==> src/rtl/stereo_win_pkg.sv <==
// Shared widths, window payload types and skid-buffer states for the stereo window reader.
package stereo_win_pkg;

  localparam int unsigned IMG_W_DEF = 640;
  localparam int unsigned IMG_H_DEF = 480;
  localparam int unsigned WIN_DEF   = 5;
  localparam int unsigned PIX_W_DEF = 8;

  localparam int unsigned X_W      = 10;
  localparam int unsigned Y_W      = 9;
  localparam int unsigned ROW_BITS = WIN_DEF * PIX_W_DEF;
  localparam int unsigned WIN_BITS = WIN_DEF * ROW_BITS;

  typedef logic [WIN_BITS-1:0] win_t;

  typedef struct packed {
    win_t           l;
    win_t           r;
    logic [X_W-1:0] x;
    logic [Y_W-1:0] y;
  } win_tag_t;

  typedef enum logic [1:0] {
    EMPTY = 2'd0,
    ONE   = 2'd1,
    TWO   = 2'd2
  } skid_state_t;

endpackage

==> src/rtl/win_skid_buf.sv <==
// Two-entry skid buffer for tagged windows; upstream never stalls, so a push into a full
// buffer without a pop is dropped and latched as overflow.
module win_skid_buf
  import stereo_win_pkg::*;
(
  input  logic     clk,
  input  logic     rst,
  input  logic     flush,
  input  logic     push,
  input  win_tag_t din,
  input  logic     ready,
  output logic     valid,
  output win_tag_t dout,
  output logic     overflow,
  output logic [1:0] fill
);

  skid_state_t state, state_d;
  win_tag_t    head, tail;
  logic        pop;
  logic        ld_head, head_from_tail, ld_tail, ovf_set;

  always_ff @(posedge clk) begin
    if (rst) state <= EMPTY;
    else     state <= state_d;
  end

  // Next state and entry load controls; flush overrides everything.
  always_comb begin
    state_d        = state;
    ld_head        = 1'b0;
    head_from_tail = 1'b0;
    ld_tail        = 1'b0;
    ovf_set        = 1'b0;
    pop            = (state != EMPTY) && ready;
    case (state)
      EMPTY: begin
        if (push) begin
          state_d = ONE;
          ld_head = 1'b1;
        end
      end
      ONE: begin
        if (push && pop) begin
          ld_head = 1'b1;
        end else if (push) begin
          state_d = TWO;
          ld_tail = 1'b1;
        end else if (pop) begin
          state_d = EMPTY;
        end
      end
      TWO: begin
        if (push && pop) begin
          ld_head        = 1'b1;
          head_from_tail = 1'b1;
          ld_tail        = 1'b1;
        end else if (pop) begin
          state_d        = ONE;
          ld_head        = 1'b1;
          head_from_tail = 1'b1;
        end else if (push) begin
          ovf_set = 1'b1;
        end
      end
      default: state_d = EMPTY;
    endcase
    if (flush) begin
      state_d = EMPTY;
      ld_head = 1'b0;
      ld_tail = 1'b0;
      ovf_set = 1'b0;
    end
  end

  always_ff @(posedge clk) begin
    if (rst) begin
      head <= '0;
      tail <= '0;
    end else begin
      if (ld_head) head <= head_from_tail ? tail : din;
      if (ld_tail) tail <= din;
    end
  end

  always_ff @(posedge clk) begin
    if (rst || flush) overflow <= 1'b0;
    else if (ovf_set) overflow <= 1'b1;
  end

  assign valid = (state != EMPTY);
  assign fill  = state;
  assign dout  = head;

endmodule

==> src/rtl/line_window_reader.sv <==
// Consumer side of the stereo line-buffer window interface: realigns the pixel strobe,
// tracks image position, and forwards border-valid tagged windows through a skid buffer.
module line_window_reader
  import stereo_win_pkg::*;
#(
  parameter int unsigned IMG_W   = IMG_W_DEF,
  parameter int unsigned IMG_H   = IMG_H_DEF,
  parameter int unsigned WIN     = WIN_DEF,
  parameter int unsigned PIX_W   = PIX_W_DEF,
  parameter int unsigned RAM_LAT = 1
) (
  input  logic                     clk,
  input  logic                     rst,
  input  logic                     i_clken,
  input  logic                     i_frame_start,
  input  logic [WIN*PIX_W-1:0]     i_vec_l_1,
  input  logic [WIN*PIX_W-1:0]     i_vec_l_2,
  input  logic [WIN*PIX_W-1:0]     i_vec_l_3,
  input  logic [WIN*PIX_W-1:0]     i_vec_l_4,
  input  logic [WIN*PIX_W-1:0]     i_vec_l_5,
  input  logic [WIN*PIX_W-1:0]     i_vec_r_1,
  input  logic [WIN*PIX_W-1:0]     i_vec_r_2,
  input  logic [WIN*PIX_W-1:0]     i_vec_r_3,
  input  logic [WIN*PIX_W-1:0]     i_vec_r_4,
  input  logic [WIN*PIX_W-1:0]     i_vec_r_5,
  output logic                     o_win_valid,
  input  logic                     i_win_ready,
  output logic [WIN*WIN*PIX_W-1:0] o_win_l,
  output logic [WIN*WIN*PIX_W-1:0] o_win_r,
  output logic [X_W-1:0]           o_x,
  output logic [Y_W-1:0]           o_y,
  output logic                     o_line_done,
  output logic                     o_frame_done,
  output logic                     o_overflow,
  output logic [1:0]               o_fill
);

  localparam int unsigned HALF = (WIN - 1) / 2;

  if (IMG_W > 1024 || IMG_H > 512) begin : g_bad_img_size
    $error("line_window_reader: IMG_W must be <= 1024 and IMG_H <= 512");
  end
  if (WIN != WIN_DEF || PIX_W != PIX_W_DEF) begin : g_bad_win_shape
    $error("line_window_reader: WIN/PIX_W must match stereo_win_pkg");
  end
  if (RAM_LAT < 1 || IMG_W < WIN || IMG_H < WIN) begin : g_bad_cfg
    $error("line_window_reader: RAM_LAT >= 1 and image at least one window");
  end

  logic [RAM_LAT-1:0] dly;
  logic               samp, push, last_col, last_row;
  logic [X_W-1:0]     col;
  logic [Y_W-1:0]     row;
  win_tag_t           din, head;

  // Strobe delay line matching the line-buffer read latency.
  always_ff @(posedge clk) begin
    if (rst || i_frame_start) dly <= '0;
    else                      dly <= RAM_LAT'({dly, i_clken});
  end

  assign samp     = dly[RAM_LAT-1];
  assign last_col = (col == X_W'(IMG_W - 1));
  assign last_row = (row == Y_W'(IMG_H - 1));
  assign push     = samp && (col >= X_W'(WIN - 1)) && (row >= Y_W'(WIN - 1));

  always_ff @(posedge clk) begin
    if (rst || i_frame_start) begin
      col <= '0;
      row <= '0;
    end else if (samp) begin
      if (last_col) begin
        col <= '0;
        row <= last_row ? '0 : row + Y_W'(1);
      end else begin
        col <= col + X_W'(1);
      end
    end
  end

  always_ff @(posedge clk) begin
    if (rst || i_frame_start) begin
      o_line_done  <= 1'b0;
      o_frame_done <= 1'b0;
    end else begin
      o_line_done  <= samp && last_col;
      o_frame_done <= samp && last_col && last_row;
    end
  end

  // Tag uses the pre-increment position; centre is HALF behind the newest sample.
  always_comb begin
    din   = '0;
    din.l = {i_vec_l_5, i_vec_l_4, i_vec_l_3, i_vec_l_2, i_vec_l_1};
    din.r = {i_vec_r_5, i_vec_r_4, i_vec_r_3, i_vec_r_2, i_vec_r_1};
    din.x = col - X_W'(HALF);
    din.y = row - Y_W'(HALF);
  end

  win_skid_buf u_skid (
    .clk      (clk),
    .rst      (rst),
    .flush    (i_frame_start),
    .push     (push),
    .din      (din),
    .ready    (i_win_ready),
    .valid    (o_win_valid),
    .dout     (head),
    .overflow (o_overflow),
    .fill     (o_fill)
  );

  assign o_win_l = head.l;
  assign o_win_r = head.r;
  assign o_x     = head.x;
  assign o_y     = head.y;

endmodule
==> config.mk <==
export PLATFORM = ihp-sg13g2
export DESIGN_NAME = line_window_reader
export DESIGN_NICKNAME = d
export VERILOG_FILES = /design/src/rtl/stereo_win_pkg.sv /design/src/rtl/win_skid_buf.sv /design/src/rtl/line_window_reader.sv
export SDC_FILE = /design/constraint.sdc
export NUM_CORES = 2
export LEC_CHECK = 0
export BUFFER_PORTS_ARGS = -buffer_cell sg13g2_buf_2
export CORE_UTILIZATION = 50
export CTS_BUF_LIST = sg13g2_buf_2
export DETAILED_ROUTE_END_ITERATION = 10
export PLACE_DENSITY = 0.71
export SLEW_MARGIN = 20
export SYNTH_ARGS = -nofsm -noshare
export SYNTH_HDL_FRONTEND = slang
export SYNTH_SLANG_ARGS = --single-unit
==> constraint.sdc <==
create_clock -name clk -period 1.5 [get_ports clk]
set_input_delay 0.15 -clock clk [delete_from_list [all_inputs] [get_ports clk]]
set_output_delay 0.15 -clock clk [all_outputs]
set_load 0.005 [all_outputs]
== After elaboration in Yosys (flattened, before gate mapping) ==
Index checks and enable logic that the tools add are counted.
W data, S select, Z words.
Cells by class
  mux-type cells: 24
  reductions and logical operators: 12
  $add $sub $neg: 4
  magnitude comparators: 2
  equal/unequal tests: 9
Operators with widths (count)
  $mux W419: 1
  $mux W1: 12
  $mux W2: 6
  $add A10 B1 Y10 const B: 1
  $eq A10 B10 Y1 const B: 1
  $ge A10 B3 Y1 const B: 1
  $mux W10: 1
  $sub A10 B2 Y10 const B: 1
  $add A9 B1 Y9 const B: 1
  $eq A9 B9 Y1 const B: 1
  $ge A9 B3 Y1 const B: 1
  $mux W9: 1
  $sub A9 B2 Y9 const B: 1
  $logic_and A1 B1 Y1: 6
  $pmux W2 S3: 1
  $reduce_and A5 Y1: 1
  $ne A2 B1 Y1 const B: 2
  $ne A2 B2 Y1 const B: 2
  $ne A3 B1 Y1 const B: 1
  $pmux W1 S3: 1
  $eq A2 B1 Y1 const B: 1
  $eq A2 B2 Y1 const B: 1
  $logic_not A2 Y1: 1
  $pmux W1 S2: 1
  other kinds (4): 4
Storage, ports and cells
  flip-flop bits (word level): 863
  bits of input ports: 405
  output and inout port bits: 425
  logic and storage cells: 66

== Longest topological paths before layout ==
  word-level depth: 8
  depth in mapped cells: 11
  mapped depth without buffers: 5

== Modules after synthesis ==
A second synthesis with hierarchy kept.
Second synthesis, totals
  cells, all modules: 4407
  area total of the unflattened synthesis: 82114.2 um^2
By module, submodules not included
  win_skid_buf: cells an instance 4250, area each 79583.1 um^2, sequential area each 41199.6 um^2, instances 1
  line_window_reader: cells an instance 157, area each 2531.1 um^2, sequential area each 1077.8 um^2, instances 1

== Worst setup path before layout ==
Ideal clock, no wire load.
  kind: reg-to-reg
  start: register row[2]
  end: register u_skid.dout[195] (netlist name)
  required time: 1369 ps
  arrival: 1236 ps
  path buffers: 6
  cell stages (with the launch flop): 12
  setup time: 131 ps
  clock period less this slack: 1366 ps
  setup slack: 134 ps
  path through: dfrbpq_1 -> buf_4 -> nor4_1 -> a221oi_1 -> buf_4 -> buf_16 -> nand2_2 -> buf_16 -> buf_16 -> buf_16 -> a221oi_1 -> nor3_2
On the way
  longest elaborated chain between the ends: 6
  elaborated cells on any way between the ends: 10
  those cells by class: 1 x order compare; 7 x mux; 2 x reduce/logical
Ends and longest elaborated chain
  start, declared: line line_window_reader.sv:53  | logic [Y_W-1:0] row;
  start signal, assigned: line line_window_reader.sv:74  | row <= last_row ? '0 : row + Y_W'(1);
  $ge A9 B3 Y1 (*): line line_window_reader.sv:65  | assign push = samp && (col >= X_W'(WIN - 1)) && (row >= Y_W'(WIN - 1));
  $logic_and A1 B1 Y1 (*): line line_window_reader.sv:65
  $logic_and A1 B1 Y1: line win_skid_buf.sv:44, win_skid_buf.sv:54
  $mux W1 (on tied branches): line win_skid_buf.sv:54, win_skid_buf.sv:44
  $pmux W1 S3 or $mux W1 (tied branches): line win_skid_buf.sv:36  | case (state)
  $mux W1 or $mux W419 (tied branches): line win_skid_buf.sv:68, win_skid_buf.sv:81
Every way passes the cells marked *; elsewhere a longest branch is shown, timed or not.
A chain may end at the register's enable or synchronous reset.

== Final worst setup path ==
  start: input port i_frame_start
  end: register u_skid.dout[257] (netlist name)
On the way
  longest elaborated chain between the ends: 1
Ends and longest elaborated chain
  start, declared: line line_window_reader.sv:15  | input logic i_frame_start,
  $mux W1: line win_skid_buf.sv:68  | if (flush) begin
No other way between the ends.

==> impl_metrics.tcl <==
set metrics [dict create \
    place_ws_ns -0.1574 \
    drt_iter0_drc 5291 \
    synth_area_sq_mm 0.08289 \
    synth_top_cell_by_area "dfrbpq_1" \
    maxCapViolCount 0 \
    synth_warnings 1 \
    rsz0062_at_grt "yes" \
    finalCritPeriodShare_pct 113.6 \
    tap-cell-count 0 \
    syn_to_final_growth_pct 51.92 \
    cp_cell_sequence "dlygate4sd3_1, dlygate4sd3_1, buf_2, inv_1, nand3_1, buf_4, buf_4, buf_8, buf_2, buf_1, a221oi_1, nor3_2" \
    slew_headroom_pct 84.09 \
    failed_checks "max-fanout violations, negative setup slack" \
    drt-vias-per-instance 6.268 \
    core-area_sq_mm 0.1644 \
    status "complete, but fails checks" \
    drv_fanout 1 \
    power_density_mw_per_mm2 354.7 \
    cp-end-kind "flop" \
    clkTransAtPathRegs_ns 0.07 \
    yosysTopAreaCellShare_pct 51.00 \
    root_buffer "buf_2" \
    wl_metal2_mm 137.9 \
    ys.flop_type "dfrbpq_1" \
    layout_setup_ws_ns -0.2043 \
    die_area_sq_mm 0.1955 \
    worstHoldStart "rst" \
    drive_gt1_share_pct 37.56 \
    finalWeightedCongestion 0.5925 \
    worstMarginPinSlew_ns 0.3990 \
    crit_arrival_ns 2.37 \
    p_int_mw 36.42 \
    numCtsBuffers 260 \
    start_util_pct 50.41 \
    grt_usage_pct 15.03 \
    fillCellCount 5754 \
    final_max_slew_viol_count 0 \
    synth_area_leaders "dfrbpq_1, nand2_1, a221oi_1, nor3_2, buf_16" \
    peakVddDrop_mv 13.69 \
    swShare_pct 18.46 \
    dr_wl_metal4_mm 30.65 \
    p_comb_share_pct 6.9 \
    dp.cells 6436 \
    required_ns 2.17 \
    ios 830 \
    grt_max_degree 17 \
    max_freq_ghz 0.5867 \
    grt_pass1_vias 44978 \
    dr.pass1.iters 5 \
    ant_nets 0 \
    utilization_pct 76.58 \
    cts_tree "done" \
    max_stage_delay_ns 0.44 \
    p_leak_nw 3786 \
    clock_skew_ns 0.05728 \
    worstSetupStartpointType "input pin" \
    yosysSeqAreaShare_pct 51.00 \
    avgSynthCellArea_sq_um 18.83 \
    slowest_stage "dlygate4sd3_1" \
    hold_viol 0 \
    dieHeight_um 442.2 \
    ys_seq_elements 863 \
    num_rows 107 \
    grt_pass1_wl_mm 346.3 \
    drc 0 \
    dpl.hpwl_mm 163.2 \
    htree_levels 5 \
    wl_metal3_mm 103.9 \
    rr_startpoint "u_skid.fill[1]" \
    wl_per_cell_um 34.87 \
    fin_nets 8095 \
    clkPwrFrac_pct 24.0 \
    syn_inst 4402 \
    antenna_found_initial 0 \
    setup_viol 379 \
    clk_path_buf_depth 4 \
    startpoint "i_frame_start" \
    numClockSinks 863 \
    layout_min_cycle_time_ns 1.704 \
    route.vias.total 49152 \
    totalWireLength_mm 273.5 \
    grt_overflow 0 \
    setup.worst_path.class "input pin to flop" \
    synth.distinct_cells 37 \
    insertion_delay_ns 0.82 \
    port_buffers 829 \
    switching_power_mw 8.244 \
    fin_cells 7842 \
    hold_class "input pin to flop" \
    pwr-share-seq_pct 69.1 \
    die_x_um 442.2 \
    crit_fanout 8 \
]
-- synth_stat cells, types with 2 or more instances --
| cell | number |
|---|---|
| nor4_1 | 5 |
| xor2_1 | 9 |
| buf_16 | 99 |
| nand4_1 | 5 |
| and2_1 | 407 |
| nand2_1 | 831 |
| nor2b_1 | 8 |
| nor2_1 | 98 |
| buf_8 | 69 |
| or2_1 | 5 |
| nor2_2 | 354 |
| a21oi_2 | 2 |
| nor3_1 | 77 |
| o21ai_1 | 20 |
| inv_1 | 11 |
| nor3_2 | 349 |
| nand3b_1 | 5 |
| or4_1 | 2 |
| mux2_1 | 9 |
| buf_2 | 97 |
| buf_1 | 152 |
| a21oi_1 | 426 |
| and3_1 | 4 |
| buf_4 | 37 |
| nand3_1 | 14 |
| nand2_2 | 6 |
| a221oi_1 | 406 |
| nand2b_1 | 9 |
| xnor2_1 | 16 |
| dfrbpq_1 | 863 |
-- flip-flops by register name, indices dropped and copies added, names as in the netlist --
| register | count |
|---|---|
| u_skid.dout | 419 |
| u_skid.tail | 419 |
| col | 10 |
| row | 9 |
| u_skid.fill | 2 |
| dly | 1 |
| o_frame_done | 1 |
| o_line_done | 1 |
| u_skid.overflow | 1 |
-- cells in the final DEF, fill, tap and decap left out, types with 272 or more instances in the layout --
| master | Yosys | routed |
|---|---|---|
| nand2_2 | 6 | 272 |
| tiehi | 1 | 863 |
| and2_1 | 407 | 407 |
| buf_1 | 152 | 375 |
| a221oi_1 | 406 | 406 |
| nand2_1 | 831 | 565 |
| nor2_2 | 354 | 368 |
| dlygate4sd3_1 | 0 | 843 |
| dfrbpq_1 | 863 | 831 |
| nor3_2 | 349 | 369 |
| buf_2 | 97 | 1220 |
-- per-layer routing --
metal,share of wire (%),up-vias,global-route usage [%]
Metal5,0.36,-,0
Metal4,11,87,1.577
Metal3,38,3636,22.26
Metal2,50,23629,37.91
Metal1,-,21800,-
-- repair_timing --
item,4_1_cts,5_1_grt
pin swaps,12,319
hold buffers,819,24
setup endpoints to repair,239,863
gates resized for setup,53,1239
setup buffers,10,144
gates cloned,0,0
hold endpoints to repair,854,23
-- logic make-up after synthesis --
| logic type | share of synthesized area, % |
|---|---|
| buffers and inverters | 10.49 |
| XOR/XNOR | 0.4378 |
| AND/OR/NAND/NOR | 25.79 |
| flip-flops | 51.00 |
| AO/OA/AOI/OAI | 12.07 |
| other | 0.008755 |
| multiplexers | 0.1970 |
-- critical path, delay by kind of cell --
kind                   cells  cell delay [ns]
AND/OR/NAND/NOR            2             0.19
buffers and inverters      9             1.66
AO/OA/AOI/OAI              1             0.35
-- per-stage QoR --
stage          total power [mW]   TNS, ns  hold slack (ns)  cell area, sq um
2_1_floorplan             32.10         0           0.2489             89150
3_3_place_gp              32.86   -0.4068           0.2824             97070
3_5_place_dp              32.86    -6.750           0.2824             97100
4_1_cts                   43.64  -0.07622        0.0009228            114100
5_1_grt                   45.65    -77.97        -0.004230            125900
6_report                  44.67    -10.06           0.1562            125900
-- cell type report --
type,instances,area (sq um),share of cell area [%]
inverters,11,59.88,0.04755
clock buffers,273,2477,1.967
multi-input cells,3073,34250,27.20
clock inverters,139,778.4,0.6181
diodes,2,10.89,0.008645
tie cells,863,6263,4.974
repair buffers,2618,39760,31.57
flip-flops and latches,863,42340,33.62
-- power groups by stage --
stage | clock [mW] | sequential [mW] | combinational, mW
after floorplan | 0 | 31.4 | 0.665
after global placement | 0 | 31.4 | 1.43
after detailed placement | 0 | 31.4 | 1.43
after CTS | 10.0 | 30.9 | 2.71
after global routing | 11.6 | 30.8 | 3.22
final | 10.7 | 30.9 | 3.07
-- path summary, 6_finish.rpt --
check / slack [ns] / cells past startpoint / endpoint
max: -0.20 / 12 / u_skid.dout[257]
min: 0.16 / 4 / u_skid.dout[366]
max reg2reg: -0.14 / 11 / u_skid.dout[257]
min reg2reg: 0.30 / 2 / u_skid.tail[254]
No activity file was read; power rests on OpenSTA's default activity.
